[config.mk]
export PLATFORM = ihp-sg13g2
export DESIGN_NAME = cache_refill_ctrl
export DESIGN_NICKNAME = d
export VERILOG_FILES = /design/src/rtl/cache_refill_ctrl.sv
export SDC_FILE = /design/constraint.sdc
export NUM_CORES = 1
export LEC_CHECK = 0
export ABC_CLOCK_PERIOD_IN_PS = 1300
export BUFFER_PORTS_ARGS = -buffer_cell sg13g2_buf_2
export CAP_MARGIN = 30
export CORE_ASPECT_RATIO = 1.25
export CORE_UTILIZATION = 39
export DETAILED_ROUTE_END_ITERATION = 16
export PLACE_DENSITY_LB_ADDON = 0.05
export SETUP_SLACK_MARGIN = 0.02
export SLEW_MARGIN = 40
export SYNTH_ARGS = -nofsm -noshare
export SYNTH_HDL_FRONTEND = slang
export SYNTH_SLANG_ARGS = --single-unit
[constraint.sdc]
create_clock -name clk_i -period 1.3 [get_ports clk_i]
set_input_delay 0.065 -clock clk_i [delete_from_list [all_inputs] [get_ports clk_i]]
set_output_delay 0.065 -clock clk_i [all_outputs]
set_load 0.005 [all_outputs]
[src/rtl/cache_refill_ctrl.sv]
// Miss-handling controller for the set-associative cache. Reports every lookup
// outcome to the replacement policy, then on a miss writes back a dirty victim,
// fetches the missing line word by word and commits the new tag.
module cache_refill_ctrl #(
  parameter int unsigned ADDR_WIDTH  = 32,
  parameter int unsigned DATA_WIDTH  = 32,
  parameter int unsigned INDEX_WIDTH = 5,
  parameter int unsigned WAY_BITS    = 2,
  parameter int unsigned LINE_WORDS  = 4,
  localparam int unsigned WORD_W     = $clog2(LINE_WORDS),
  localparam int unsigned OFF_W      = WORD_W + 2,
  localparam int unsigned TAG_W      = ADDR_WIDTH - INDEX_WIDTH - OFF_W
) (
  input  logic                   clk_i,
  input  logic                   rst_ni,
  // tag lookup result
  input  logic                   lu_valid_i,
  input  logic [ADDR_WIDTH-1:0]  lu_addr_i,
  input  logic                   lu_hit_i,
  input  logic [WAY_BITS-1:0]    lu_hit_way_i,
  // replacement policy
  output logic                   rp_valid_o,
  output logic                   rp_hit_o,
  output logic                   rp_miss_o,
  output logic [INDEX_WIDTH-1:0] rp_index_o,
  output logic [WAY_BITS-1:0]    rp_hit_way_o,
  output logic                   rp_halt_o,
  input  logic [WAY_BITS-1:0]    rp_evict_way_i,
  // victim line metadata and data
  input  logic                   vic_valid_i,
  input  logic                   vic_dirty_i,
  input  logic [TAG_W-1:0]       vic_tag_i,
  output logic [WORD_W-1:0]      vic_rd_word_o,
  input  logic [DATA_WIDTH-1:0]  vic_rd_data_i,
  // memory port
  output logic                   mem_req_valid_o,
  input  logic                   mem_req_ready_i,
  output logic                   mem_req_we_o,
  output logic [ADDR_WIDTH-1:0]  mem_req_addr_o,
  output logic [DATA_WIDTH-1:0]  mem_req_wdata_o,
  input  logic                   mem_rsp_valid_i,
  input  logic [DATA_WIDTH-1:0]  mem_rsp_data_i,
  // data array fill
  output logic                   fill_we_o,
  output logic [WAY_BITS-1:0]    fill_way_o,
  output logic [INDEX_WIDTH-1:0] fill_index_o,
  output logic [WORD_W-1:0]      fill_word_o,
  output logic [DATA_WIDTH-1:0]  fill_data_o,
  // tag array commit
  output logic                   tag_we_o,
  output logic [TAG_W-1:0]       tag_wdata_o,
  // status
  output logic                   busy_o,
  output logic                   done_o
);

  typedef enum logic [2:0] {
    StIdle,
    StVictim,
    StWb,
    StFillReq,
    StFillRsp,
    StCommit
  } state_e;

  localparam logic [WORD_W-1:0] CntLast = WORD_W'(LINE_WORDS - 1);

  state_e                 state_q, state_d;
  logic [TAG_W-1:0]       tag_q, tag_d;
  logic [INDEX_WIDTH-1:0] idx_q, idx_d;
  logic [WAY_BITS-1:0]    way_q, way_d;
  logic [WORD_W-1:0]      cnt_q, cnt_d;

  logic [INDEX_WIDTH-1:0] lu_idx;
  logic [TAG_W-1:0]       lu_tag;
  logic                   unused_addr;

  assign lu_idx      = lu_addr_i[OFF_W +: INDEX_WIDTH];
  assign lu_tag      = lu_addr_i[ADDR_WIDTH-1 -: TAG_W];
  // Byte/word offset of the missing address is irrelevant: whole lines move.
  assign unused_addr = ^lu_addr_i[OFF_W-1:0];

  // State and miss context registers.
  always_ff @(posedge clk_i or negedge rst_ni) begin
    if (!rst_ni) begin
      state_q <= StIdle;
      tag_q   <= '0;
      idx_q   <= '0;
      way_q   <= '0;
      cnt_q   <= '0;
    end else begin
      state_q <= state_d;
      tag_q   <= tag_d;
      idx_q   <= idx_d;
      way_q   <= way_d;
      cnt_q   <= cnt_d;
    end
  end

  // Next-state and miss-context update.
  always_comb begin
    state_d = state_q;
    tag_d   = tag_q;
    idx_d   = idx_q;
    way_d   = way_q;
    cnt_d   = cnt_q;
    unique case (state_q)
      StIdle: begin
        if (lu_valid_i && !lu_hit_i) begin
          tag_d   = lu_tag;
          idx_d   = lu_idx;
          way_d   = rp_evict_way_i;
          cnt_d   = '0;
          state_d = StVictim;
        end
      end
      StVictim: begin
        cnt_d   = '0;
        state_d = (vic_valid_i && vic_dirty_i) ? StWb : StFillReq;
      end
      StWb: begin
        if (mem_req_ready_i) begin
          cnt_d = cnt_q + 1'b1;
          if (cnt_q == CntLast) begin
            state_d = StFillReq;
          end
        end
      end
      StFillReq: begin
        if (mem_req_ready_i) begin
          cnt_d   = '0;
          state_d = StFillRsp;
        end
      end
      StFillRsp: begin
        if (mem_rsp_valid_i) begin
          cnt_d = cnt_q + 1'b1;
          if (cnt_q == CntLast) begin
            state_d = StCommit;
          end
        end
      end
      StCommit: begin
        state_d = StIdle;
      end
      default: begin
        state_d = StIdle;
      end
    endcase
  end

  // Outputs; every field is forced to zero when its strobe is inactive.
  always_comb begin
    rp_valid_o      = 1'b0;
    rp_hit_o        = 1'b0;
    rp_miss_o       = 1'b0;
    rp_index_o      = '0;
    rp_hit_way_o    = '0;
    vic_rd_word_o   = '0;
    mem_req_valid_o = 1'b0;
    mem_req_we_o    = 1'b0;
    mem_req_addr_o  = '0;
    mem_req_wdata_o = '0;
    fill_we_o       = 1'b0;
    fill_way_o      = '0;
    fill_index_o    = '0;
    fill_word_o     = '0;
    fill_data_o     = '0;
    tag_we_o        = 1'b0;
    tag_wdata_o     = '0;
    done_o          = 1'b0;
    busy_o          = (state_q != StIdle);
    rp_halt_o       = (state_q != StIdle);
    unique case (state_q)
      StIdle: begin
        if (lu_valid_i) begin
          rp_valid_o   = 1'b1;
          rp_hit_o     = lu_hit_i;
          rp_miss_o    = !lu_hit_i;
          rp_index_o   = lu_idx;
          rp_hit_way_o = lu_hit_i ? lu_hit_way_i : '0;
        end
      end
      StWb: begin
        mem_req_valid_o = 1'b1;
        mem_req_we_o    = 1'b1;
        mem_req_addr_o  = {vic_tag_i, idx_q, cnt_q, 2'b00};
        mem_req_wdata_o = vic_rd_data_i;
        vic_rd_word_o   = cnt_q;
      end
      StFillReq: begin
        mem_req_valid_o = 1'b1;
        mem_req_addr_o  = {tag_q, idx_q, {OFF_W{1'b0}}};
      end
      StFillRsp: begin
        if (mem_rsp_valid_i) begin
          fill_we_o    = 1'b1;
          fill_way_o   = way_q;
          fill_index_o = idx_q;
          fill_word_o  = cnt_q;
          fill_data_o  = mem_rsp_data_i;
        end
      end
      StCommit: begin
        tag_we_o    = 1'b1;
        tag_wdata_o = tag_q;
        done_o      = 1'b1;
      end
      default: begin
        busy_o = 1'b1;
      end
    endcase
  end

endmodule

* Word-level counts from Yosys, hierarchy flattened
Index checks and enable logic that the tools add are counted.
** Operators by class
- Mux-type cells :: 42
- Equality and inequality tests :: 12
- Reductions and logical operators :: 11
- Add/subtract/negate cells :: 1
** Operator list (count)
- $mux 32 :: 3
- $pmux 32 s2 :: 1
- $mux 2 :: 12
- $mux 23 :: 1
- $mux 5 :: 4
- $mux 3 :: 6
- $pmux 3 s5 :: 1
- $mux 1 :: 13
- $ne 2x2->1 const B :: 6
- $pmux 2 s5 :: 1
- $eq 3x2->1 const B :: 2
- $eq 3x3->1 const B :: 2
- $reduce_and 6->1 :: 1
- $reduce_and 5->1 :: 1
- $reduce_bool 5->1 :: 1
- $reduce_or 5->1 :: 1
- $eq 3x1->1 const B :: 1
- $logic_not 3->1 :: 1
- $reduce_bool 3->1 :: 1
- $add 2x1->2 const B :: 1
- $eq 2x2->1 const B :: 1
- $logic_and 1x1->1 :: 2
- $reduce_and 2->1 :: 1
- $reduce_or 2->1 :: 1
- $logic_not 1->1 :: 1
** Word-level totals
- Input port bits :: 131
- Word-level logic and storage cells :: 71
- Register bits after elaboration :: 35

* Depth between registers and ports, before layout
Gate-level depths: netlist (run 1).
- Depth in word-level cells :: 4
- Gate-level depth with buffers :: 7

* Worst setup path after synthesis (run 1)
No wires, ideal clock.
- Path kind :: register -> register
- From :: register state_q[1]
- To :: register tag_q[0]
- Cell stages (with the launch flop) :: 8
- Clock period less this slack :: 1.080 ns
- Library setup time :: 0.118 ns
- Required time :: 1.182 ns
- Setup slack :: 0.220 ns
- Arrival :: 0.962 ns
- Cell sequence :: dfrbpq_1 > buf_16 > nor2_2 > and3_1 > buf_8 > nand2b_2 > buf_8 > mux2_1
** Between the ends
- Longest elaborated chain between the ends :: 2
** RTL lines
- start: declaration :: RTL line 68 : state_e state_q, state_d;
- start signal: assignment :: RTL line 86 : state_q <= StIdle;
- start signal: assignment :: RTL line 92 : state_q <= state_d;
- $logic_not 3->1 :: RTL line 107 : unique case (state_q)
- $reduce_and 2->1 (no source line)
- end signal: assignment :: RTL line 93 : tag_q <= tag_d;
- end: declaration :: RTL line 69 : logic [TAG_W-1:0] tag_q, tag_d;
Every way passes these cells.
A chain may end at the register's enable or synchronous reset.

* Worst setup path after layout (run 1)
- From :: register state_q[1]
- To :: output port fill_data_o[27]
** Between the ends
- Longest elaborated chain between the ends :: 2
** RTL lines
- $eq 3x3->1 :: RTL line 174 : unique case (state_q)
- $mux 32 :: RTL line 174
- end: declaration :: RTL line 48 : output logic [DATA_WIDTH-1:0] fill_data_o,
Every way passes these cells.

==> impl_metrics.yaml, run 1 <==
worst_hold_path:
  hp-class: "input pin to flop"
  holdPathStages: 3
  min_from: "mem_req_ready_i"
  holdPathEnd: "state_q[2]"
clock_network:
  clk_pin_slew_worst_paths_ns: 0.04
  cts_tree: "done"
  htree_levels: 3
  root_buffer: "buf_4"
  clockBufferDepth: 2
  holdBufCountCts: 0
  clk_latency_ns: 0.23
  numCtsBuffers: 9
  cts_sinks: 35
outcome:
  status: "completed"
sta:
  timing.final.crit_share_pct: 92.2
  drv_fanout: 0
  setup_tns_ns: 0
  postLayoutSetupSlackWorst_ns: 0.101
  rsz0062_at_grt: "true"
  clock_skew_ns: 0.00387
  hold_violations: 0
  worst_slew_margin_rel_pct: 90.0
  max_freq_ghz: 0.834
  min_period_ns: 1.20
  worst_slew_pin_slew_ns: 0.252
  setup_viol: 0
  final_max_slew_viol_count: 0
power:
  p_sw_mw: 1.79
  p_leak_nw: 288
  pwr-share-seq_pct: 42.8
  power.internal_mw: 3.92
  vdd_drop_max_uv: 7740
  finalPower_mw: 5.71
  switching_share_pct: 31.4
  p_clk_share_pct: 9.3
  pwr_density_cell_mw_per_mm2: 781
  combPwrFrac_pct: 47.9
synthesis:
  synth_area_leaders: "dfrbpq_1, and2_1, mux2_1"
  syn_inst: 317
  synth-seq-cells: 35
  synth.most_common_cell: "and2_1"
  yosysWarnings: 1
  ys_types: 28
  syn_area_mm2: 0.00455
  yosys.area.top_type: "dfrbpq_1"
  ys_top_cells_by_count: "and2_1, nand2_1, dfrbpq_1"
  synth_top_area_share_pct: 37.7
  postSynthAreaPerCell_um2: 14.4
  ys_seq_area_share_pct: 37.7
  synthFlopType: "dfrbpq_1"
worst_setup_path:
  start_kind: "flop"
  reg2reg_to: "tag_q[8]"
  regToRegSetupSlack_ns: 0.10
  end_kind: "output pin"
  crit_required_ns: 1.24
  regToRegStartpoint: "state_q[1]"
  crit_arrival_ns: 1.13
  r2r_cells: 6
  path_class: "flop to output pin"
  worstPathMaxFanout: 7
layout:
  nets: 756
  seqCellArea_mm2: 0.00172
  drive_gt1_share_pct: 49.2
  fin_area_mm2: 0.00732
  n_antenna_cell: 0
  area_growth_pct: 60.7
  nFillCells: 656
  final_cells: 628
  multi_input_area_mm2: 0.00247
routing:
  wire_per_inst_um: 25.4
  via_count: 3018
  wirelength_metal2_um: 8660
  wl_metal3_um: 7110
  vias_per_cell: 4.81
  wl_um: 15900
  metal4RoutedLength_um: 168
  ant_nets: 0
  initialDrtViolationCount: 173
  drcViolationCount: 0
  first_pass_iters: 4
floorplanning:
  ios: 278
  initial_core_util_pct: 40.5
  fp.coreArea_mm2: 0.0112
  tap_cells: 0
  rows: 31
  die_h_um: 156
  die_w_um: 132
  dieArea_mm2: 0.0205
placed_design:
  place_inst: 603
  placed_cell_area_mm2: 0.00701
  port_buffers: 271
  pre_cts_ws_ns: 0.169
  gp_congestion: 0.600
  dpl.hpwl_um: 13800
global_routing:
  grt_pass1_vias: 2979
  grt_start_max_net_pins: 9
  grt_pass1_wl_um: 22100
  track_usage_pct: 9.90
  antenna_found_initial: 0
  grt-ovfl-total: 0
flow_run:
  max_cap_viol_count: 0
-- worst max path at each step --
stage / cells after the start / start / slack [ns] / endpoint
6_report: 6 / state_q[1] / 0.10 / fill_data_o[27]
5_1_grt: 7 / state_q[2] / 0.01 / mem_req_wdata_o[22]
4_1_cts: 6 / state_q[1] / 0.02 / fill_index_o[0]
3_5_place_dp: 5 / state_q[1] / 0.17 / tag_q[7]
3_3_place_gp: 5 / state_q[1] / 0.20 / tag_q[6]
2_1_floorplan: 7 / state_q[1] / 0.22 / tag_q[0]
-- sequential cells by signal (all words and copies together) (netlist names) --
signal	flops
tag_q	23
state_q	3
cnt_q	2
way_q	2
idx_q	5
-- through the flow --
step                      util [%]  hold slack (ns)
after floorplan                  -            0.162
after global placement        62.3            0.257
after detailed placement      62.3            0.258
after CTS                     64.2           0.0141
after global routing          65.0          0.00747
final                         65.0           0.0276
-- power by group through the flow --
stage	clock network [mW]	logic, mW	registers, mW
floorplan	0	1.51	2.37
global placement	0	2.56	2.45
detailed placement	0	2.61	2.46
CTS	0.540	2.68	2.45
global route	0.583	3.01	2.50
finish	0.531	2.74	2.44
-- area by class of cell --
cell class | count | share of cell area [%]
timing repair buffer | 325 | 39.9
multi-input combinational | 245 | 33.7
sequential | 35 | 23.5
clock buffer | 9 | 1.79
inverter | 7 | 0.545
clock inverter | 5 | 0.372
tie | 2 | 0.198
-- worst max-delay path, cell delays in order, from the launching register on --
cell,delay [ns]
dfrbpq_2,0.21
nor2_2,0.13
and3_1,0.16
buf_2,0.11
buf_2,0.12
and2_1,0.10
buf_2,0.08
-- metal layers --
metal / up-vias / global-route usage [%] / part of all wire [%]
Metal3: 50 / 15.5 / 45
Metal4: 0 / 0 / 1.1
Metal1: 1659 / - / -
Metal5: - / 0 / 0
Metal2: 1309 / 25.4 / 54
-- layout by cell type (no fill, tap or decap), types with 2 or more instances in the layout --
cell type / count
a22oi_1: 2
nor2_2: 2
tielo: 2
nor3_1: 3
nand2_1: 53
buf_2: 286
and2_1: 110
buf_1: 33
inv_1: 11
dfrbpq_1: 34
nand3_1: 3
o21ai_1: 3
buf_4: 15
mux2_1: 30
and3_1: 3
or3_1: 2
a21oi_1: 24
-- logic make-up (layout without fill, tap and decap cells) --
group | after synthesis | after routing | share of synthesized area (%)
other | 1 | 2 | 0.159
AO/OA/AOI/OAI | 30 | 30 | 6.18
XOR/XNOR | 1 | 1 | 0.319
multiplexers | 31 | 31 | 12.4
flip-flops | 35 | 35 | 37.7
AND/OR/NAND/NOR | 183 | 183 | 35.3
buffers and inverters | 36 | 346 | 7.97
-- what timing repair did --
| item | in CTS | in global routing |
|---|---|---|
| setup buffers | 5 | 6 |
| gates resized for setup | 10 | 16 |
| pin swaps | 2 | 3 |
| setup endpoints to repair | 63 | 83 |
Power figures use the tool's default switching activity.
==> run 2: changes to the inputs <==
==> constraint.sdc (replaced) <==
create_clock -name clk_i -period 1.3 [get_ports clk_i]
set_input_delay 0.065 -clock clk_i [delete_from_list [all_inputs] [get_ports clk_i]]
set_output_delay 0.065 -clock clk_i [all_outputs]
set_load 0.05 [all_outputs]
==> run 2 against run 1 <==
Critical path type unchanged. Sequential share of layout area down 0.65 points. Die area unchanged. Cell count down 0.80%. Setup slack better by 0.0029 ns. Critical endpoint is now fill_data_o[18]. Via count down 1.4%. Clock-buffer cell count unchanged. Combinational power up 64%. Largest power group unchanged.
==> impl_metrics.yaml, run 2 (synthesis gave the netlist of run 1 again) <==
outcome:
  status: "completed"
global_routing:
  grt_pass1_vias: 2976
  grt_use_metal3_pct: 15.6
  grt_pass1_wl_um: 22300
  metal2_usage_pct: 25.9
  antenna_found_initial: 0
  use_metal4_pct: 0
  grt-ovfl-total: 0
  busiest_layer: "Metal2"
  track_usage_pct: 10.0
  grt_start_max_net_pins: 9
layout:
  regMostFlops: "tag_q"
  final_cells: 623
  drive_gt1_share_pct: 50.4
  layout_common_cells: "buf_2, and2_1, nand2_1"
  area_growth_pct: 65.5
  n_antenna_cell: 0
  fin_area_mm2: 0.00754
  nets: 751
  mostFrequentLayoutCell: "buf_2"
  post-route-util_pct: 67.0
  largest_register_ffs: 23
  top_regs: "tag_q x23, idx_q x5, state_q x3"
floorplanning:
  dieArea_mm2: 0.0205
  fp.coreArea_mm2: 0.0112
  ios: 278
  tap_cells: 0
  die_h_um: 156
  rows: 31
  initial_core_util_pct: 40.5
  die_w_um: 132
routing:
  drcViolationCount: 0
  wire_per_inst_um: 25.8
  ant_nets: 0
  initialDrtViolationCount: 112
  first_pass_iters: 4
  wl_um: 16100
  vias_per_cell: 4.78
  via_count: 2977
sta:
  timing.final.crit_share_pct: 92.0
  worst_slew_pin_slew_ns: 0.242
  postLayoutSetupSlackWorst_ns: 0.104
  setup_tns_ns: 0
  setup_viol: 0
  clock_skew_ns: 0.00364
  hold_violations: 0
  final_max_slew_viol_count: 0
  whs_ns: 0.0332
  drv_fanout: 0
  worst_slew_margin_rel_pct: 90.4
  max_freq_ghz: 0.836
  rsz0062_at_grt: "true"
  min_period_ns: 1.20
worst_setup_path:
  reg2reg_to: "tag_q[2]"
  regToRegStartpoint: "state_q[0]"
  regToRegSetupSlack_ns: 0.17
  crit_end: "fill_data_o[18]"
  crit_arrival_ns: 1.13
  startpoint: "state_q[0]"
  end_kind: "output pin"
  crit_required_ns: 1.24
  path_class: "flop to output pin"
  r2r_cells: 7
  start_kind: "flop"
  worstPathMaxFanout: 8
clock_network:
  htree_levels: 3
  clk_pin_slew_worst_paths_ns: 0.04
  cts_sinks: 35
  root_buffer: "buf_4"
  numCtsBuffers: 9
  cts_tree: "done"
  clockBufferDepth: 2
  clk_latency_ns: 0.22
placed_design:
  placed_cell_area_mm2: 0.00705
  gp_congestion: 0.592
  port_buffers: 271
  dpl.hpwl_um: 13800
  pre_cts_ws_ns: 0.138
  place_inst: 602
worst_hold_path:
  min_from: "lu_addr_i[28]"
  hp-class: "input pin to flop"
power:
  finalPower_mw: 7.48
  vdd_drop_max_uv: 13500
  p_leak_nw: 287
  pwr_density_cell_mw_per_mm2: 993
flow_run:
  max_cap_viol_count: 0
==> run 2: area by class of cell <==
cell class	instances	area (um2)
Fill cell	630	3710
Timing Repair Buffer	320	3130
Multi-Input combinational cell	245	2470
Sequential cell	35	1720
Clock buffer	9	131
Inverter	7	43.5
Clock inverter	5	27.2
Tie cell	2	14.5
==> run 2: where the power goes <==
part,internal (mW),switching (mW)
Sequential,2.19,0.261
Clock,0.265,0.257
Combinational,1.60,2.90
==> run 2: critical path, stage by stage, from the launching register on <==
cell,delay [ns]
dfrbpq_2,0.21
nor2_2,0.09
and3_2,0.19
buf_8,0.10
buf_4,0.10
and2_1,0.09
buf_2,0.14
==> run 2: routing by layer <==
metal	routed length [um]	share of wire (%)	vias to the layer above
Metal1	-	-	1645
Metal4	155	0.97	0
Metal3	7020	44	27
Metal5	0	0	-
Metal2	8880	55	1305
==> run 2: how the worst min path moves through the flow <==
stage | to | cells after the start
2_1_floorplan | cnt_q[0] | 0
3_3_place_gp | tag_q[2] | 2
3_5_place_dp | tag_q[20] | 2
4_1_cts | tag_q[18] | 2
5_1_grt | tag_q[14] | 2
6_report | tag_q[19] | 2
==> run 2: what timing repair did <==
item | 4_1_cts | 5_1_grt
setup buffers | 3 | 4
endpoints found under the hold margin | 0 | 0
pin swaps | 2 | 4
setup endpoints to repair | 88 | 107
resized for setup | 13 | 44
hold buffers | 0 | 0
==> run 3: changes to the inputs <==
--- a/config.mk
+++ b/config.mk
@@ -9,6 +9,7 @@
 export BUFFER_PORTS_ARGS = -buffer_cell sg13g2_buf_2
 export CAP_MARGIN = 30
 export CORE_ASPECT_RATIO = 1.25
+export CORE_MARGIN = 18
 export CORE_UTILIZATION = 39
 export DETAILED_ROUTE_END_ITERATION = 16
 export PLACE_DENSITY_LB_ADDON = 0.05
==> run 3 against run 2 <==
Clock power down 1%. Sequential power about the same. Worst hold slack worse by 0.0077 ns. Critical path depth unchanged. Sequential share of layout area down 0.42 points. Final area up 1.9%. Total power down 0.55%. Register-to-register slack better by 0.02 ns. Flip-flop and latch count unchanged. First-iteration DRC count up 2.7%. Via count up 1.1%. Largest power group unchanged.
==> impl_metrics.yaml, run 3 (synthesis gave the netlist of run 1 again) <==
worst_setup_path:
  r2r_cells: 6
  worstPathMaxFanout: 7
  crit_path_top_delay_cell: "dfrbpq_2"
  cp_cell_sequence: "nor2_2 > and3_1 > buf_4 > and2_1 > and2_1 > buf_4"
  end_kind: "output pin"
  reg2reg_to: "tag_q[8]"
  slowest_delay_ns: 0.21
  crit_required_ns: 1.24
  path_class: "flop to output pin"
  regToRegSetupSlack_ns: 0.19
  regToRegStartpoint: "state_q[0]"
  worst-path-stages: 6
  crit_buf_inv: 2
  crit_arrival_ns: 1.15
  path_delay_family: "simple AND/OR/NAND/NOR gates"
  start_kind: "flop"
placed_design:
  gp_congestion: 0.564
  dpl.hpwl_um: 14100
  pre_cts_ws_ns: 0.101
  placed_cell_area_mm2: 0.00705
  place_inst: 606
  port_buffers: 271
routing:
  via_count: 3009
  vias_per_cell: 4.75
  wire_per_inst_um: 25.9
  first_pass_iters: 4
  initialDrtViolationCount: 115
  wirelength_metal2_um: 9050
  wl_metal3_um: 7280
  ant_nets: 0
  wl_um: 16400
  metal4RoutedLength_um: 79
  drcViolationCount: 0
sta:
  final_max_slew_viol_count: 0
  hold_violations: 0
  timing.final.crit_share_pct: 93.7
  drv_fanout: 0
  whs_ns: 0.0255
  clock_skew_ns: 0.00287
  postLayoutSetupSlackWorst_ns: 0.0822
  worst_slew_pin_slew_ns: 0.252
  worst_slew_margin_rel_pct: 90.0
  setup_viol: 0
  min_period_ns: 1.22
  rsz0062_at_grt: "true"
  setup_tns_ns: 0
  max_freq_ghz: 0.821
worst_hold_path:
  holdPathStages: 2
  hp-class: "input pin to flop"
  min_from: "lu_addr_i[22]"
  holdPathEnd: "tag_q[13]"
layout:
  largest_register_ffs: 23
  seqCellArea_mm2: 0.00172
  multi_input_area_mm2: 0.00247
  nets: 761
  regMostFlops: "tag_q"
  mostFrequentLayoutCell: "buf_2"
  top_regs: "tag_q x23, idx_q x5, state_q x3"
  final_cells: 633
  post-route-util_pct: 68.2
  n_antenna_cell: 0
  nFillCells: 619
  area_growth_pct: 68.6
  drive_gt1_share_pct: 49.8
  fin_area_mm2: 0.00767
  layout_common_cells: "buf_2, and2_1, nand2_1"
clock_network:
  cts_sinks: 35
  clk_pin_slew_worst_paths_ns: 0.04
  clk_latency_ns: 0.23
  holdBufCountCts: 0
  numCtsBuffers: 9
  htree_levels: 3
  cts_tree: "done"
  clockBufferDepth: 2
  root_buffer: "buf_4"
floorplanning:
  ios: 278
  die_w_um: 133
  dieArea_mm2: 0.0208
  initial_core_util_pct: 40.5
  die_h_um: 157
  rows: 31
  tap_cells: 0
  fp.coreArea_mm2: 0.0112
power:
  p_leak_nw: 284
  pwr_density_cell_mw_per_mm2: 969
  finalPower_mw: 7.44
  vdd_drop_max_uv: 13700
global_routing:
  grt_start_max_net_pins: 9
  grt_pass1_wl_um: 22900
  antenna_found_initial: 0
  track_usage_pct: 10.2
  grt_pass1_vias: 3101
  grt-ovfl-total: 0
flow_run:
  max_cap_viol_count: 0
outcome:
  status: "completed"
-- run 3: layer usage --
| metal | vias up | global-route usage (%) | part of all wire, % |
|---|---|---|---|
| Metal5 | - | 0 | 0 |
| Metal4 | 0 | 0 | 0.48 |
| Metal3 | 18 | 16.1 | 44 |
| Metal2 | 1329 | 26.1 | 55 |
| Metal1 | 1662 | - | - |
-- run 3: worst register-to-register path, stage by stage (launching register included) --
cell and delay [ns]:
dfrbpq_2 0.21, nor2_2 0.10, and3_1 0.16, nand2b_2 0.07
buf_2 0.11, buf_1 0.18, mux2_1 0.17
-- run 3: worst max-delay path by stage --
stage                          start                   to  slack, ns
after detailed placement  state_q[2]  mem_req_wdata_o[11]       0.10
final                     state_q[0]      rp_hit_way_o[1]       0.08
after global placement    state_q[0]             tag_q[8]       0.13
after floorplan           state_q[0]     vic_rd_word_o[0]      -0.12
after CTS                 state_q[0]      fill_data_o[13]       0.02
after global routing      state_q[0]   mem_req_addr_o[17]     -0.008
-- run 3: layout make-up --
class,count,share of cell area (%)
Timing Repair Buffer,330,42.6
Multi-Input combinational cell,245,32.2
Sequential cell,35,22.4
Clock buffer,9,1.70
Inverter,7,0.544
Clock inverter,5,0.355
Tie cell,2,0.189
-- run 3: timing repair --
item / in CTS / in global routing
setup buffers: 6 / 7
resized for setup: 22 / 50
pin swaps: 5 / 6
endpoints found under the setup margin: 111 / 109
-- run 3: report_power, final --
part           internal [mW]  total, mW  switching, mW
combinational           1.58       4.48           2.90
clock                  0.265      0.517          0.253
sequential              2.19       2.44          0.246
total                   4.04       7.44           3.40
